$ cat src/rtl/wide_add_pkg.sv
// Shared types and default sizing for the chunked wide adder sequencer.
package wide_add_pkg;

  localparam int unsigned DEF_CHUNK_W = 5;
  localparam int unsigned DEF_NCHUNKS = 4;
  localparam int unsigned DEF_ADD_LAT = 1;

  // Sequencer states: IDLE waits for a request, ISSUE presents a chunk,
  // WAIT covers the core latency, DONE is the one-cycle result pulse.
  typedef enum logic [1:0] {
    IDLE  = 2'd0,
    ISSUE = 2'd1,
    WAIT  = 2'd2,
    DONE  = 2'd3
  } state_t;

endpackage

$ cat src/rtl/wide_add_sequencer.sv
// Wide adder sequencer: adds two CHUNK_W*NCHUNKS-bit operands by driving an
// external CHUNK_W-bit adder core one chunk at a time, LSB chunk first, with
// the carry of each chunk fed into the next.
//
// Ports:
//   clk, rst           clock, synchronous active-high reset
//   start              request, accepted only while not busy
//   op_a, op_b, cin    operands and carry-in, sampled on accept
//   busy               operation in progress
//   done               one-cycle pulse, sum/cout valid
//   sum, cout          result, held until overwritten by the next operation
//   add_a/add_b/add_cin  chunk operands presented to the adder core
//   add_s/add_cout       chunk result returned by the core, ADD_LAT cycles later
module wide_add_sequencer
  import wide_add_pkg::*;
#(
  parameter int unsigned CHUNK_W = DEF_CHUNK_W,
  parameter int unsigned NCHUNKS = DEF_NCHUNKS,
  parameter int unsigned ADD_LAT = DEF_ADD_LAT,
  localparam int unsigned W = CHUNK_W * NCHUNKS
) (
  input  logic               clk,
  input  logic               rst,
  input  logic               start,
  input  logic [W-1:0]       op_a,
  input  logic [W-1:0]       op_b,
  input  logic               cin,
  output logic               busy,
  output logic               done,
  output logic [W-1:0]       sum,
  output logic               cout,
  output logic [CHUNK_W-1:0] add_a,
  output logic [CHUNK_W-1:0] add_b,
  output logic               add_cin,
  input  logic [CHUNK_W-1:0] add_s,
  input  logic               add_cout
);

  localparam int unsigned IDX_W  = (NCHUNKS > 1) ? $clog2(NCHUNKS) : 1;
  localparam int unsigned WCNT_W = (ADD_LAT > 0) ? $clog2(ADD_LAT + 1) : 1;
  localparam logic [IDX_W-1:0]  LAST_IDX  = IDX_W'(NCHUNKS - 1);
  localparam logic [WCNT_W-1:0] LAST_WCNT = WCNT_W'(ADD_LAT);

  state_t              state_q, state_n;
  logic [IDX_W-1:0]    idx_q, idx_n;
  logic [WCNT_W-1:0]   wcnt_q, wcnt_n;
  logic [W-1:0]        a_q, a_n;
  logic [W-1:0]        b_q, b_n;
  logic                carry_q, carry_n;
  logic                busy_n, done_n;
  logic [W-1:0]        sum_n;
  logic                cout_n;
  logic [CHUNK_W-1:0]  add_a_n, add_b_n;
  logic                add_cin_n;
  logic                capture;
  int unsigned         chunk_off;

  // Next-state and next-register values; the core-facing outputs are derived
  // from the next operand/index/carry so they are registered alongside them.
  always_comb begin
    state_n   = state_q;
    idx_n     = idx_q;
    wcnt_n    = wcnt_q;
    a_n       = a_q;
    b_n       = b_q;
    carry_n   = carry_q;
    sum_n     = sum;
    cout_n    = cout;
    capture   = 1'b0;
    busy_n    = 1'b0;
    done_n    = 1'b0;
    add_a_n   = '0;
    add_b_n   = '0;
    add_cin_n = 1'b0;
    chunk_off = 0;

    case (state_q)
      IDLE, DONE: begin
        if (start) begin
          state_n = ISSUE;
          a_n     = op_a;
          b_n     = op_b;
          carry_n = cin;
          idx_n   = '0;
          wcnt_n  = '0;
        end else begin
          state_n = IDLE;
        end
      end
      ISSUE, WAIT: begin
        if (wcnt_q == LAST_WCNT) begin
          capture = 1'b1;
        end else begin
          wcnt_n  = wcnt_q + WCNT_W'(1);
          state_n = WAIT;
        end
      end
      default: state_n = IDLE;
    endcase

    // Core result for the current chunk is valid in the last wait cycle.
    if (capture) begin
      for (int k = 0; k < int'(NCHUNKS); k++) begin
        if (idx_q == IDX_W'(k)) begin
          sum_n[k*CHUNK_W +: CHUNK_W] = add_s;
        end
      end
      carry_n = add_cout;
      wcnt_n  = '0;
      if (idx_q == LAST_IDX) begin
        state_n = DONE;
        cout_n  = add_cout;
      end else begin
        idx_n   = idx_q + IDX_W'(1);
        state_n = ISSUE;
      end
    end

    busy_n = (state_n == ISSUE) || (state_n == WAIT);
    done_n = (state_n == DONE);

    if (busy_n) begin
      chunk_off = 32'(idx_n) * CHUNK_W;
      add_a_n   = CHUNK_W'(a_n >> chunk_off);
      add_b_n   = CHUNK_W'(b_n >> chunk_off);
      add_cin_n = carry_n;
    end
  end

  // State, counters, operand/result registers and registered outputs.
  always_ff @(posedge clk) begin
    if (rst) begin
      state_q <= IDLE;
      idx_q   <= '0;
      wcnt_q  <= '0;
      a_q     <= '0;
      b_q     <= '0;
      carry_q <= 1'b0;
      busy    <= 1'b0;
      done    <= 1'b0;
      sum     <= '0;
      cout    <= 1'b0;
      add_a   <= '0;
      add_b   <= '0;
      add_cin <= 1'b0;
    end else begin
      state_q <= state_n;
      idx_q   <= idx_n;
      wcnt_q  <= wcnt_n;
      a_q     <= a_n;
      b_q     <= b_n;
      carry_q <= carry_n;
      busy    <= busy_n;
      done    <= done_n;
      sum     <= sum_n;
      cout    <= cout_n;
      add_a   <= add_a_n;
      add_b   <= add_b_n;
      add_cin <= add_cin_n;
    end
  end

endmodule
$ cat config.mk
export PLATFORM = ihp-sg13g2
export DESIGN_NAME = wide_add_sequencer
export DESIGN_NICKNAME = d
export VERILOG_FILES = /design/src/rtl/wide_add_pkg.sv /design/src/rtl/wide_add_sequencer.sv
export SDC_FILE = /design/constraint.sdc
export NUM_CORES = 1
export LEC_CHECK = 0
export BUFFER_PORTS_ARGS = -buffer_cell sg13g2_buf_4
export CORE_ASPECT_RATIO = 0.7
export CORE_MARGIN = 20
export CORE_UTILIZATION = 36
export CTS_CLUSTER_DIAMETER = 200
export DETAILED_ROUTE_END_ITERATION = 10
export RECOVER_POWER = 50
export SYNTH_ARGS = -nofsm -noshare
export SYNTH_HDL_FRONTEND = slang
export SYNTH_SLANG_ARGS = --single-unit
$ cat constraint.sdc
create_clock -name clk -period 1.6 [get_ports clk]
set_clock_uncertainty 0.05 [all_clocks]
set_input_delay 0.16 -clock clk [delete_from_list [all_inputs] [get_ports clk]]
set_output_delay 0.16 -clock clk [all_outputs]
set_load 0.05 [all_outputs]
==> impl_results.md, run 1 <==
* Antenna violations before repair at 0
* H-tree Lvls at 4
* Crit-path max FO at 8
* Metal3 wire length at about 7300 um
* Number of fill cells at just under 1000
* Multiplexer share of the synthesized area at 0.0410
* Die ar. at just over 30000 um^2
* Number of synthesized register bits at 80
* Drt pass-1 iters at 4
* Crit path capture type: flop
* Metal2 wire length at around 7200 um
* Tapcell Cnt at 0
* Fmax at 677 MHz
* Crit Path Class: flop to flop
* First-pass GRT wire length at around 23000 um
* Area Growth Syn to Fin at 44.2%
* DRC errors left at 0
* Rows at 29
* Post-synth top area share at 0.591
* Yosys warning count at 1
* Clock buffer depth at 2
* Multi-input gate area at around 2500 um^2
* Synth Area per Inst at 17.7 um^2
* Worst-skew pair later-pin latency at around 0.29 ns
* Synthesized cell area at between 6000 and 7000 um^2
* Rel. slew slack at 0.854
* IO Count at 84
* Largest net degree at the start of global routing at 17
* Nets at 655
* I/O Buffers at 83
* Setup TNS at 0 ns
* Final Slew Violations at 0
* Syn Inst Count at 375
* Detailed Route Iter0 Violations at around 170
* Pins over their fanout limit at 1
* Peak supply drop at about 9.3 mV
* Yosys top cell by area: dfrbpq_1
* Via count at roughly 3200
* Leak at between 500 and 600 nW
* Pwr dens at around 620 nW/um^2
* Vias/cell at approximately 5.3
* Starting density of the core at 0.374
* Top_reg_cell synth: dfrbpq_1
* Simple-gate share of the synthesized area at 0.178
* Setup Viol. Count Final at 0
* Critical path launch point type: flop
* CTS tree: done
* Post-synthesis xor/xnor area fraction at 0.00657
* Max Cap Viol at 0
* Hold Path Class: input port to flop
* Vias in the first global route at 3463
* Wirelength, routed at 14800 um
* WP data arrival at ~1.6 ns
* Sinks on Clock Net at 80
* ANT nets after route at 0
* Grt ovf at 0
* CTS Buf Count at 17
* Clock transition at path regs at approximately 0.030 ns
* Share of layout cells above drive strength 1 at 0.119
* Actual slew at the worst max-slew pin at roughly 0.37 ns
* Final Hold Fails at 0
* Largest family of logic cells by synthesized area: simple AND/OR/NAND/NOR gates
* Post-layout minimum cycle time at ~1.5 ns
* Post-synthesis compound-gate area fraction at 0.151
* Detailed placer's ending HPWL at between 10000 and 15000 um
* GRT Total Usage at 0.0661
* Synth top area cells: dfrbpq_1 (59%), nand2_1 (11%), a21oi_1 (9.4%)
* Routed wl Metal4 at 308 um
* Failing checks: fanout limit
* Tot Pwr at between 5 and 6 mW
* N_diodes at 0
* Core area at about 18000 um^2
* FF+latch area at ~3900 um^2
* Fin crit share at 0.923
* Sequential area share after synthesis at 0.591
* Chip Height at 154 um
* Die W at 202 um
* Yosys cell types at 27
* Status: complete, but fails checks
* Drt wl/cell at between 20 and 25 um
* Root buf cell: buf_8
* Critical path required time at ~1.7 ns
* RD Place Congestion at 0.512
-- critical path, stage by stage, from the launching register on --
cell	delay (ns)
dfrbpq_1	0.20
xor2_1	0.22
a21oi_2	0.18
buf_1	0.18
nor2_1	0.22
buf_1	0.20
o21ai_1	0.10
-- sequential cells by signal (all words and copies together) (netlist names) --
register,cells
carry_q,1
idx_q,2
done,1
b_q,20
busy,1
add_a,5
state_q,2
wcnt_q,1
a_q,20
add_b,5
cout,1
sum,20
add_cin,1
-- area by class of cell --
cell class	count	area share
clock buffer	17	0.0784
inverter	2	0.00114
multi-input combinational	267	0.261
sequential	80	0.410
tie	80	0.0607
timing repair buffer	157	0.189
-- metrics by stage --
stage | setup WS (ns) | cells | instance area [um^2] | util | hold WS, ns
2_1_floorplan | 0.374 | 454 | 7200 | - | 0.216
3_5_place_dp | 0.0938 | 549 | 8500 | 0.479 | 0.244
6_report | 0.123 | 603 | 9560 | 0.539 | 0.00974
4_1_cts | 0.0784 | 599 | 9780 | 0.552 | 0.000814
5_1_grt | -0.0224 | 603 | 9560 | 0.539 | 0.0122
3_3_place_gp | 0.117 | 549 | 8500 | 0.479 | 0.240
-- final timing paths --
kind,startpoint,endpoint,slack [ns],cells past startpoint
hold reg to reg,sum[0]$_SDFFE_PP0P_,sum[0]$_SDFFE_PP0P_,0.25,2
setup / recovery,state_q[0]$_SDFF_PP0_,add_b[3]$_SDFF_PP0_,0.12,6
setup reg to reg,state_q[0]$_SDFF_PP0_,add_b[3]$_SDFF_PP0_,0.12,6
hold / removal,op_a[15],a_q[15]$_SDFF_PP0_,0.01,3
-- timing repair --
| item | 4_1_cts | 5_1_grt |
|---|---|---|
| hold buffers | 33 | 1 |
| endpoints found under the setup margin | 0 | 5 |
| setup buffers | 0 | 3 |
| endpoints found under the hold margin | 35 | 1 |
| gates resized for setup | 0 | 0 |
-- synth_stat cells (all sizes together), types with 2 or more instances --
cell / number
inv: 2
nand3: 2
a221oi: 11
a21oi: 70
buf: 25
mux2: 15
nor4: 2
dfrbpq: 80
a22oi: 10
nor2b: 2
xnor2: 2
nand2: 100
nand2b: 6
o21ai: 10
nor2: 6
and2: 20
nor3: 8
-- cell families after synthesis --
| kind of cell | count (synthesis) |
|---|---|
| simple gates | 148 |
| compound gates | 101 |
| flops | 80 |
| buf+inv | 27 |
| mux | 15 |
| xor+xnor | 3 |
| other cells | 1 |
-- metal layers --
layer	part of all wire	global-route usage	vias up
Metal2	0.48	0.151	1389
Metal3	0.49	0.117	58
Metal1	-	-	1732
Metal5	0	0	-
Metal4	0.021	0	0
-- placed cells by master (no fill, tap or decap) --
cell type	count
mux2_1	15
a21oi_1	69
dlygate4sd3_1	34
nor4_2	1
xor2_1	1
buf_8	1
nand2b_1	6
buf_16	16
buf_4	49
nor2b_1	2
tiehi	80
nor3_2	1
dfrbpq_1	80
buf_2	3
nand2_1	100
a221oi_1	11
nand3_1	2
a21oi_2	1
a22oi_1	10
nor2_1	6
and3_1	1
buf_1	71
and2_1	20
nor4_1	1
nor3_1	7
o21ai_1	10
nand3b_1	1
xnor2_1	2
inv_1	2
-- where the power goes --
part | internal, mW | switching (mW) | total, mW
clock network | 1.49 | 0.628 | 2.12
registers | 2.97 | 0.0606 | 3.03
logic | 0.312 | 0.485 | 0.797
total | 4.78 | 1.17 | 5.95
(Power assumes the default switching activity.)
==> inputs of run 2 (changes only) <==
--- a/config.mk
+++ b/config.mk
@@ -5,6 +5,7 @@
 export SDC_FILE = /design/constraint.sdc
 export NUM_CORES = 1
 export LEC_CHECK = 0
+export ABC_AREA = 1
 export BUFFER_PORTS_ARGS = -buffer_cell sg13g2_buf_4
 export CORE_ASPECT_RATIO = 0.7
 export CORE_MARGIN = 20
==> run 2 against run 1 <==
Against the previous run: the flow still finishes with violations (fanout limit); power down 0.37%; clock-buffer cell count unchanged; worst hold slack worse by 0.0028 ns; synthesized area down 1.5%; sequential share of layout area up 2.9 points; final cell count down 1.3%.
==> impl_results.md, run 2 <==
* Clock transition at path regs at 0.03 ns (about the same)
* Status: complete, but fails checks (unchanged)
* I/O Buffers at 83 (unchanged)
* Yosys top cell by area: dfrbpq_1 (unchanged)
* Crit path capture type: flop (unchanged)
* Failing checks: fanout limit (unchanged)
* Largest registers: a_q (20), b_q (20), sum (20) (unchanged)
* ANT nets after route at 0 (unchanged)
* Largest net degree at the start of global routing at 17 (unchanged)
* Tapcell Cnt at 0 (unchanged)
* Crit Path Class: flop to flop (unchanged)
* R2r setup slk at 0.12 ns (about the same)
* Number of synthesized register bits at 80 (unchanged)
* WP data arrival at 1.60 ns (was 1.59 ns)
* Post-layout minimum cycle time at 1.48 ns (about the same)
* Rel. slew slack at 0.860 (was 0.854)
* Actual slew at the worst max-slew pin at 0.352 ns (was 0.366 ns)
* Pwr dens at 663 nW/um^2 (was 622 nW/um^2)
* CTS Buf Count at 17 (unchanged)
* Yosys warning count at 1 (unchanged)
* GRT Total Usage at 0.0622 (was 0.0661)
* Die ar. at 30700 um^2 (was 31100 um^2)
* CTS tree: done (unchanged)
* Sinks on Clock Net at 80 (unchanged)
* Max Cap Viol at 0 (unchanged)
* Final Hold Fails at 0 (unchanged)
* First-pass GRT wire length at 21100 um (was 23100 um)
* H-tree Lvls at 4 (unchanged)
* Starting density of the core at 0.371 (was 0.374)
* Post-synthesis compound-gate area fraction at 0.129 (was 0.151)
* Count leader, synth: dfrbpq_1 (was nand2_1)
* Unrepaired setup endpoints after global routing: no
* Share of layout cells above drive strength 1 at 0.126 (was 0.119)
* Critical path required time at 1.72 ns (was 1.71 ns)
* Multiplexer share of the synthesized area at 0 (was 0.0410)
* Detailed Route Iter0 Violations at 106 (was 173)
* Crit path largest cell delay at 0.24 ns (was 0.22 ns)
* Peak supply drop at 6.57 mV (was 9.35 mV)
* Cell breakdown of the critical path: xor2_1 -> nand2_2 -> nand2_2 -> nand2_1 -> nor2b_1 -> buf_1 -> nand2_1 -> nand3_1 -> a21oi_1 (was xor2_1 -> a21oi_2 -> buf_1 -> nor2_1 -> buf_1 -> o21ai_1)
* Rows at 29 (unchanged)
* CP max stage cell: xor2_1 (unchanged)
* Wirelength, routed at 13900 um (was 14800 um)
* Die W at 201 um (was 202 um)
* Antenna violations before repair at 0 (unchanged)
* Area Growth Syn to Fin at 36.7% (was 44.2%)
* DRC errors left at 0 (unchanged)
* Worst-skew pair later-pin latency at 0.29 ns (about the same)
* Drt wl/cell at 23.3 um (was 24.6 um)
* Synth top area cells: dfrbpq_1 (60%), o21ai_1 (8.9%), nand2b_1 (5.8%) (was dfrbpq_1 (59%), nand2_1 (11%), a21oi_1 (9.4%))
* CP bufs+invs at 1 (was 2)
* Core area at 17600 um^2 (was 17700 um^2)
* HP Start: add_cout (was op_a[15])
* Syn Inst Count at 398 (was 375)
* Leak at 594 nW (was 575 nW)
* Hold Path Class: input port to flop (unchanged)
* Fin crit share at 0.924 (was 0.923)
* Drt pass-1 iters at 4 (unchanged)
* Grt ovf at 0 (unchanged)
* Hold WS at 0.00691 ns (was 0.00974 ns)
* Final Slew Violations at 0 (unchanged)
* Clock buffer depth at 2 (unchanged)
* Setup Viol. Count Final at 0 (unchanged)
* Setup TNS at 0 ns (unchanged)
* Fmax at 676 MHz (was 677 MHz)
* Via count at 3013 (was 3179)
* Critical path launch point type: flop (unchanged)
* Chip Height at 153 um (was 154 um)
* Sequential area share after synthesis at 0.600 (was 0.591)
* Most instantiated cells after synthesis: dfrbpq_1 (80), o21ai_1 (64), nand2_1 (48) (was nand2_1 (100), dfrbpq_1 (80), a21oi_1 (69))
* Largest family of logic cells by synthesized area: simple AND/OR/NAND/NOR gates (unchanged)
* Crit-path max FO at 5 (was 8)
* Synthesized cell area at 6530 um^2 (was 6630 um^2)
* Pins over their fanout limit at 1 (unchanged)
* Post-synth top area share at 0.600 (was 0.591)
* Vias/cell at 5.06 (was 5.27)
* Top_reg_cell synth: dfrbpq_1 (unchanged)
* Detailed placer's ending HPWL at 11100 um (was 11600 um)
* Synth Area per Inst at 16.4 um^2 (was 17.7 um^2)
* Top Family by Delay on Critical Path: simple AND/OR/NAND/NOR gates (was buffers and inverters)
* Post-synthesis xor/xnor area fraction at 0.00444 (was 0.00657)
* N_diodes at 0 (unchanged)
* Worst setup path start: state_q[0]$_SDFF_PP0_ (unchanged)
* Commonest non-fill, non-tap cells in the layout: dfrbpq_1 (80), tiehi (80), buf_1 (70) (was nand2_1 (100), dfrbpq_1 (80), tiehi (80))
* Simple-gate share of the synthesized area at 0.206 (was 0.178)
* RD Place Congestion at 0.506 (was 0.512)
* IO Count at 84 (unchanged)
* Vias in the first global route at 3182 (was 3463)
* Nets at 647 (was 655)
* Yosys cell types at 20 (was 27)
* Root buf cell: buf_8 (unchanged)
* Reg-to-Reg Start: state_q[0]$_SDFF_PP0_ (unchanged)
-- run 2: cell count changes after synthesis, sizes merged, moves of 6 or more --
cell / delta
mux2: -15
and2: -20
nand3: +22
nand2b: +36
nand2: -50
nor3: -6
inv: +29
a21oi: -42
a221oi: -11
nor2: +41
o21ai: +54
a22oi: -9
-- run 2: cells by family after synthesis --
family                 after synthesis
AND/OR/NAND/NOR                    166
AO/OA/AOI/OAI                       93
flip-flops                          80
buffers and inverters               56
XOR/XNOR                             2
other                                1
-- run 2: through the flow --
stage                     area, um^2  worst slack, ns  utilization  total power [mW]  instances
after floorplan                 7110            0.489            -              3.57        477
after global routing            8930           0.0197        0.507              6.14        595
after CTS                       9160           0.0467        0.520              6.01        592
final                           8930            0.121        0.507              5.93        595
after detailed placement        8400           0.0617        0.476              3.85        574
after global placement          8400            0.117        0.476              3.84        574
-- run 2: worst reg2reg max path, delay by kind of cell, from the launching register on --
kind	cells	stage delay [ns]
AO/OA/AOI/OAI	1	0.07
flip-flops	1	0.20
XOR/XNOR	1	0.24
buffers and inverters	1	0.16
AND/OR/NAND/NOR	6	0.64
-- run 2: per-layer routing --
| layer | vias to the layer above | GRT usage | wire length, um |
|---|---|---|---|
| Metal1 | 1657 | - | - |
| Metal2 | 1309 | 0.144 | 7230 |
| Metal3 | 44 | 0.108 | 6420 |
| Metal4 | 3 | 0.000142 | 209 |
| Metal5 | - | 0 | 13 |
-- run 2: power by group --
part	switching, mW	internal (mW)
registers	0.0365	2.99
clock network	0.631	1.49
logic	0.489	0.283
-- run 2: final timing paths --
path | endpoint | cells past startpoint
hold / removal | cout$_SDFFE_PP0P_ | 3
hold reg to reg | sum[11]$_SDFFE_PP0P_ | 2
setup / recovery | add_a[1]$_SDFF_PP0_ | 9
setup reg to reg | add_a[1]$_SDFF_PP0_ | 9
-- run 2: repair_timing --
action                                 CTS  global route
endpoints found under the hold margin    1             0
setup buffers                            0             3
setup endpoints to repair                0             9
hold buffers                             1             0
gates resized for setup                  0             1
-- run 2: final cells by class --
cell class	instances	area (um^2)
Timing Repair Buffer	126	1300
Fill cell	1041	8690
Tie cell	80	581
Clock buffer	17	749
Inverter	31	169
Multi-Input combinational cell	261	2220
Sequential cell	80	3920
==> inputs of run 3 (changes only) <==
--- a/config.mk
+++ b/config.mk
@@ -7,11 +7,13 @@
 export LEC_CHECK = 0
 export ABC_AREA = 1
 export BUFFER_PORTS_ARGS = -buffer_cell sg13g2_buf_4
+export CAP_MARGIN = 30
 export CORE_ASPECT_RATIO = 0.7
 export CORE_MARGIN = 20
 export CORE_UTILIZATION = 36
 export CTS_CLUSTER_DIAMETER = 200
 export DETAILED_ROUTE_END_ITERATION = 10
+export HOLD_SLACK_MARGIN = 0.15
 export RECOVER_POWER = 50
 export SYNTH_ARGS = -nofsm -noshare
 export SYNTH_HDL_FRONTEND = slang
==> run 3 against run 2 <==
Against the previous run: critical path depth is the same; global-route usage increased by 0.27 points; worst hold slack better by 0.16 ns; die area unchanged; sequential power barely moved; worst setup slack better by 0.0044 ns; via count grew 5.9%; clock power about the same; the run still ends with fanout limit unresolved; final cell count is 7.9% higher.
==> impl_results.md, run 3 (synthesized netlist as in run 2, its figures left out) <==
* Clock buffer depth at 2 (unchanged)
* Die ar. at 30700 um^2 (unchanged)
* Peak supply drop at 6.74 mV (was 6.57 mV)
* Util after Layout at 0.550 (was 0.507)
* RD Place Congestion at 0.506 (unchanged)
* Setup Viol. Count Final at 0 (unchanged)
* Core area at 17600 um^2 (unchanged)
* Worst hold path cell count at 4 (was 3)
* Actual slew at the worst max-slew pin at 0.345 ns (was 0.352 ns)
* Placed instance area at 8400 um^2 (unchanged)
* Number of fill cells at 978 (was 1041)
* Area Growth Syn to Fin at 48.5% (was 36.7%)
* H-tree Lvls at 4 (unchanged)
* Tot Pwr at 6.01 mW (was 5.93 mW)
* Hold Path Class: input port to flop (unchanged)
* Final Slew Violations at 0 (unchanged)
* Most used routing layer: Metal2 (unchanged)
* Clock transition at path regs at 0.03 ns (about the same)
* Via count at 3190 (was 3013)
* Metal2 usage in global routing at 0.154 (was 0.144)
* Fin crit share at 0.921 (was 0.924)
* Worst-skew pair later-pin latency at 0.29 ns (about the same)
* Setup TNS at 0 ns (unchanged)
* Antenna violations before repair at 0 (unchanged)
* Critical path launch point type: flop (unchanged)
* Final instance area at 9700 um^2 (was 8930 um^2)
* Post-route setup slack at 0.126 ns (was 0.121 ns)
* Crit path capture type: flop (unchanged)
* Drt pass-1 iters at 4 (unchanged)
* Drt wl/cell at 22.5 um (was 23.3 um)
* Crit Path Class: flop to flop (unchanged)
* Vias/cell at 4.97 (was 5.06)
* Starting density of the core at 0.371 (unchanged)
* Critical path required time at 1.72 ns (about the same)
* Leak at 564 nW (was 594 nW)
* Sinks on Clock Net at 80 (unchanged)
* Pwr dens at 619 nW/um^2 (was 663 nW/um^2)
* Largest net degree at the start of global routing at 17 (unchanged)
* First-pass GRT wire length at 22200 um (was 21100 um)
* Chip Height at 153 um (unchanged)
* Largest registers: a_q (20), b_q (20), sum (20) (unchanged)
* Failing checks: fanout limit (unchanged)
* Crit path largest cell delay at 0.24 ns (about the same)
* Crit-path max FO at 5 (unchanged)
* Tapcell Cnt at 0 (unchanged)
* Root buf cell: buf_8 (unchanged)
* N_diodes at 0 (unchanged)
* Max Cap Viol at 0 (unchanged)
* Pins over their fanout limit at 1 (unchanged)
* Status: complete, but fails checks (unchanged)
* Metal3 usage at 0.109 (was 0.108)
* Nets at 694 (was 647)
* Rel. slew slack at 0.862 (was 0.860)
* Wirelength, routed at 14400 um (was 13900 um)
* GRT Total Usage at 0.0649 (was 0.0622)
* Share of layout cells above drive strength 1 at 0.117 (was 0.126)
* Fmax at 678 MHz (was 676 MHz)
* DRC errors left at 0 (unchanged)
* Worst setup path start: state_q[0]$_SDFF_PP0_ (unchanged)
* Detailed Route Iter0 Violations at 116 (was 106)
* Post-layout minimum cycle time at 1.47 ns (was 1.48 ns)
* Final Hold Fails at 0 (unchanged)
* CTS Buf Count at 17 (unchanged)
* WP data arrival at 1.60 ns (about the same)
* Detailed placer's ending HPWL at 11100 um (unchanged)
* Reg-to-Reg Start: state_q[0]$_SDFF_PP0_ (unchanged)
* Commonest non-fill, non-tap cells in the layout: dfrbpq_1 (80), tiehi (80), buf_1 (69) (was dfrbpq_1 (80), tiehi (80), buf_1 (70))
* HP Start: start (was add_cout)
* I/O Buffers at 83 (unchanged)
* Vias in the first global route at 3377 (was 3182)
* Rows at 29 (unchanged)
* Unrepaired setup endpoints after global routing: no (unchanged)
* Metal4 Resource Use GR at 0.000427 (was 0.000142)
* Worst R2R Path Depth at 9 (unchanged)
* CP max stage cell: xor2_1 (unchanged)
* IO Count at 84 (unchanged)
* ANT nets after route at 0 (unchanged)
* Cell breakdown of the critical path: xor2_1 -> nand2_2 -> nand2_2 -> nand2_1 -> nor2b_1 -> buf_1 -> nand2_1 -> nand3_1 -> a21oi_1 (unchanged)
* CTS tree: done (unchanged)
* Dpl ws at 0.0617 ns (unchanged)
* Die W at 201 um (unchanged)
* Grt ovf at 0 (unchanged)
-- run 3: cell types whose count changed in the layout (fill, tap and decap cells not counted), sizes merged --
| cell | before | now |
|---|---|---|
| dlygate4sd2 | 0 | 1 |
| dlygate4sd3 | 1 | 48 |
| buf | 142 | 141 |
-- run 3: area by class of cell --
| class | count | area, um^2 | share of cell area |
|---|---|---|---|
| clock buffers | 17 | 749 | 0.0772 |
| flip-flops and latches | 80 | 3920 | 0.404 |
| multi-input cells | 261 | 2220 | 0.228 |
| repair buffers | 173 | 2070 | 0.213 |
| inverters | 31 | 169 | 0.0174 |
| tie cells | 80 | 581 | 0.0598 |
-- run 3: what timing repair did --
item,in CTS,in global routing
hold endpoints to repair,63,0
gates resized for setup,0,1
setup buffers,0,3
setup endpoints to repair,0,9
hold buffers,48,0
-- run 3: stage by stage --
stage | cells | hold slack, ns
floorplan | 477 | 0.209
global placement | 574 | 0.229
detailed placement | 574 | 0.232
CTS | 639 | 0.179
global route | 642 | 0.201
finish | 642 | 0.166
-- run 3: worst max-delay path, delay by kind of cell (launching register included) --
| family | cells | cell delay, ns |
|---|---|---|
| compound gates | 1 | 0.07 |
| xor+xnor | 1 | 0.24 |
| buf+inv | 1 | 0.16 |
| flops | 1 | 0.20 |
| simple gates | 6 | 0.64 |
-- run 3: power breakdown --
group / switching [mW] / total [mW] / internal, mW
logic: 0.504 / 0.849 / 0.345
clock network: 0.632 / 2.13 / 1.49
registers: 0.0375 / 3.03 / 2.99
total: 1.17 / 6.01 / 4.83
-- run 3: path summary, 6_finish.rpt --
kind	end	slack (ns)
setup / recovery	add_a[1]$_SDFF_PP0_	0.13
hold / removal	wcnt_q$_SDFFE_PP0P_	0.17
setup reg to reg	add_a[1]$_SDFF_PP0_	0.13
hold reg to reg	sum[11]$_SDFFE_PP0P_	0.23
-- run 3: routing by layer --
metal | up-vias | wire [um]
Metal5 | - | 0
Metal2 | 1393 | 7630
Metal4 | 0 | 274
Metal3 | 45 | 6530
Metal1 | 1752 | -
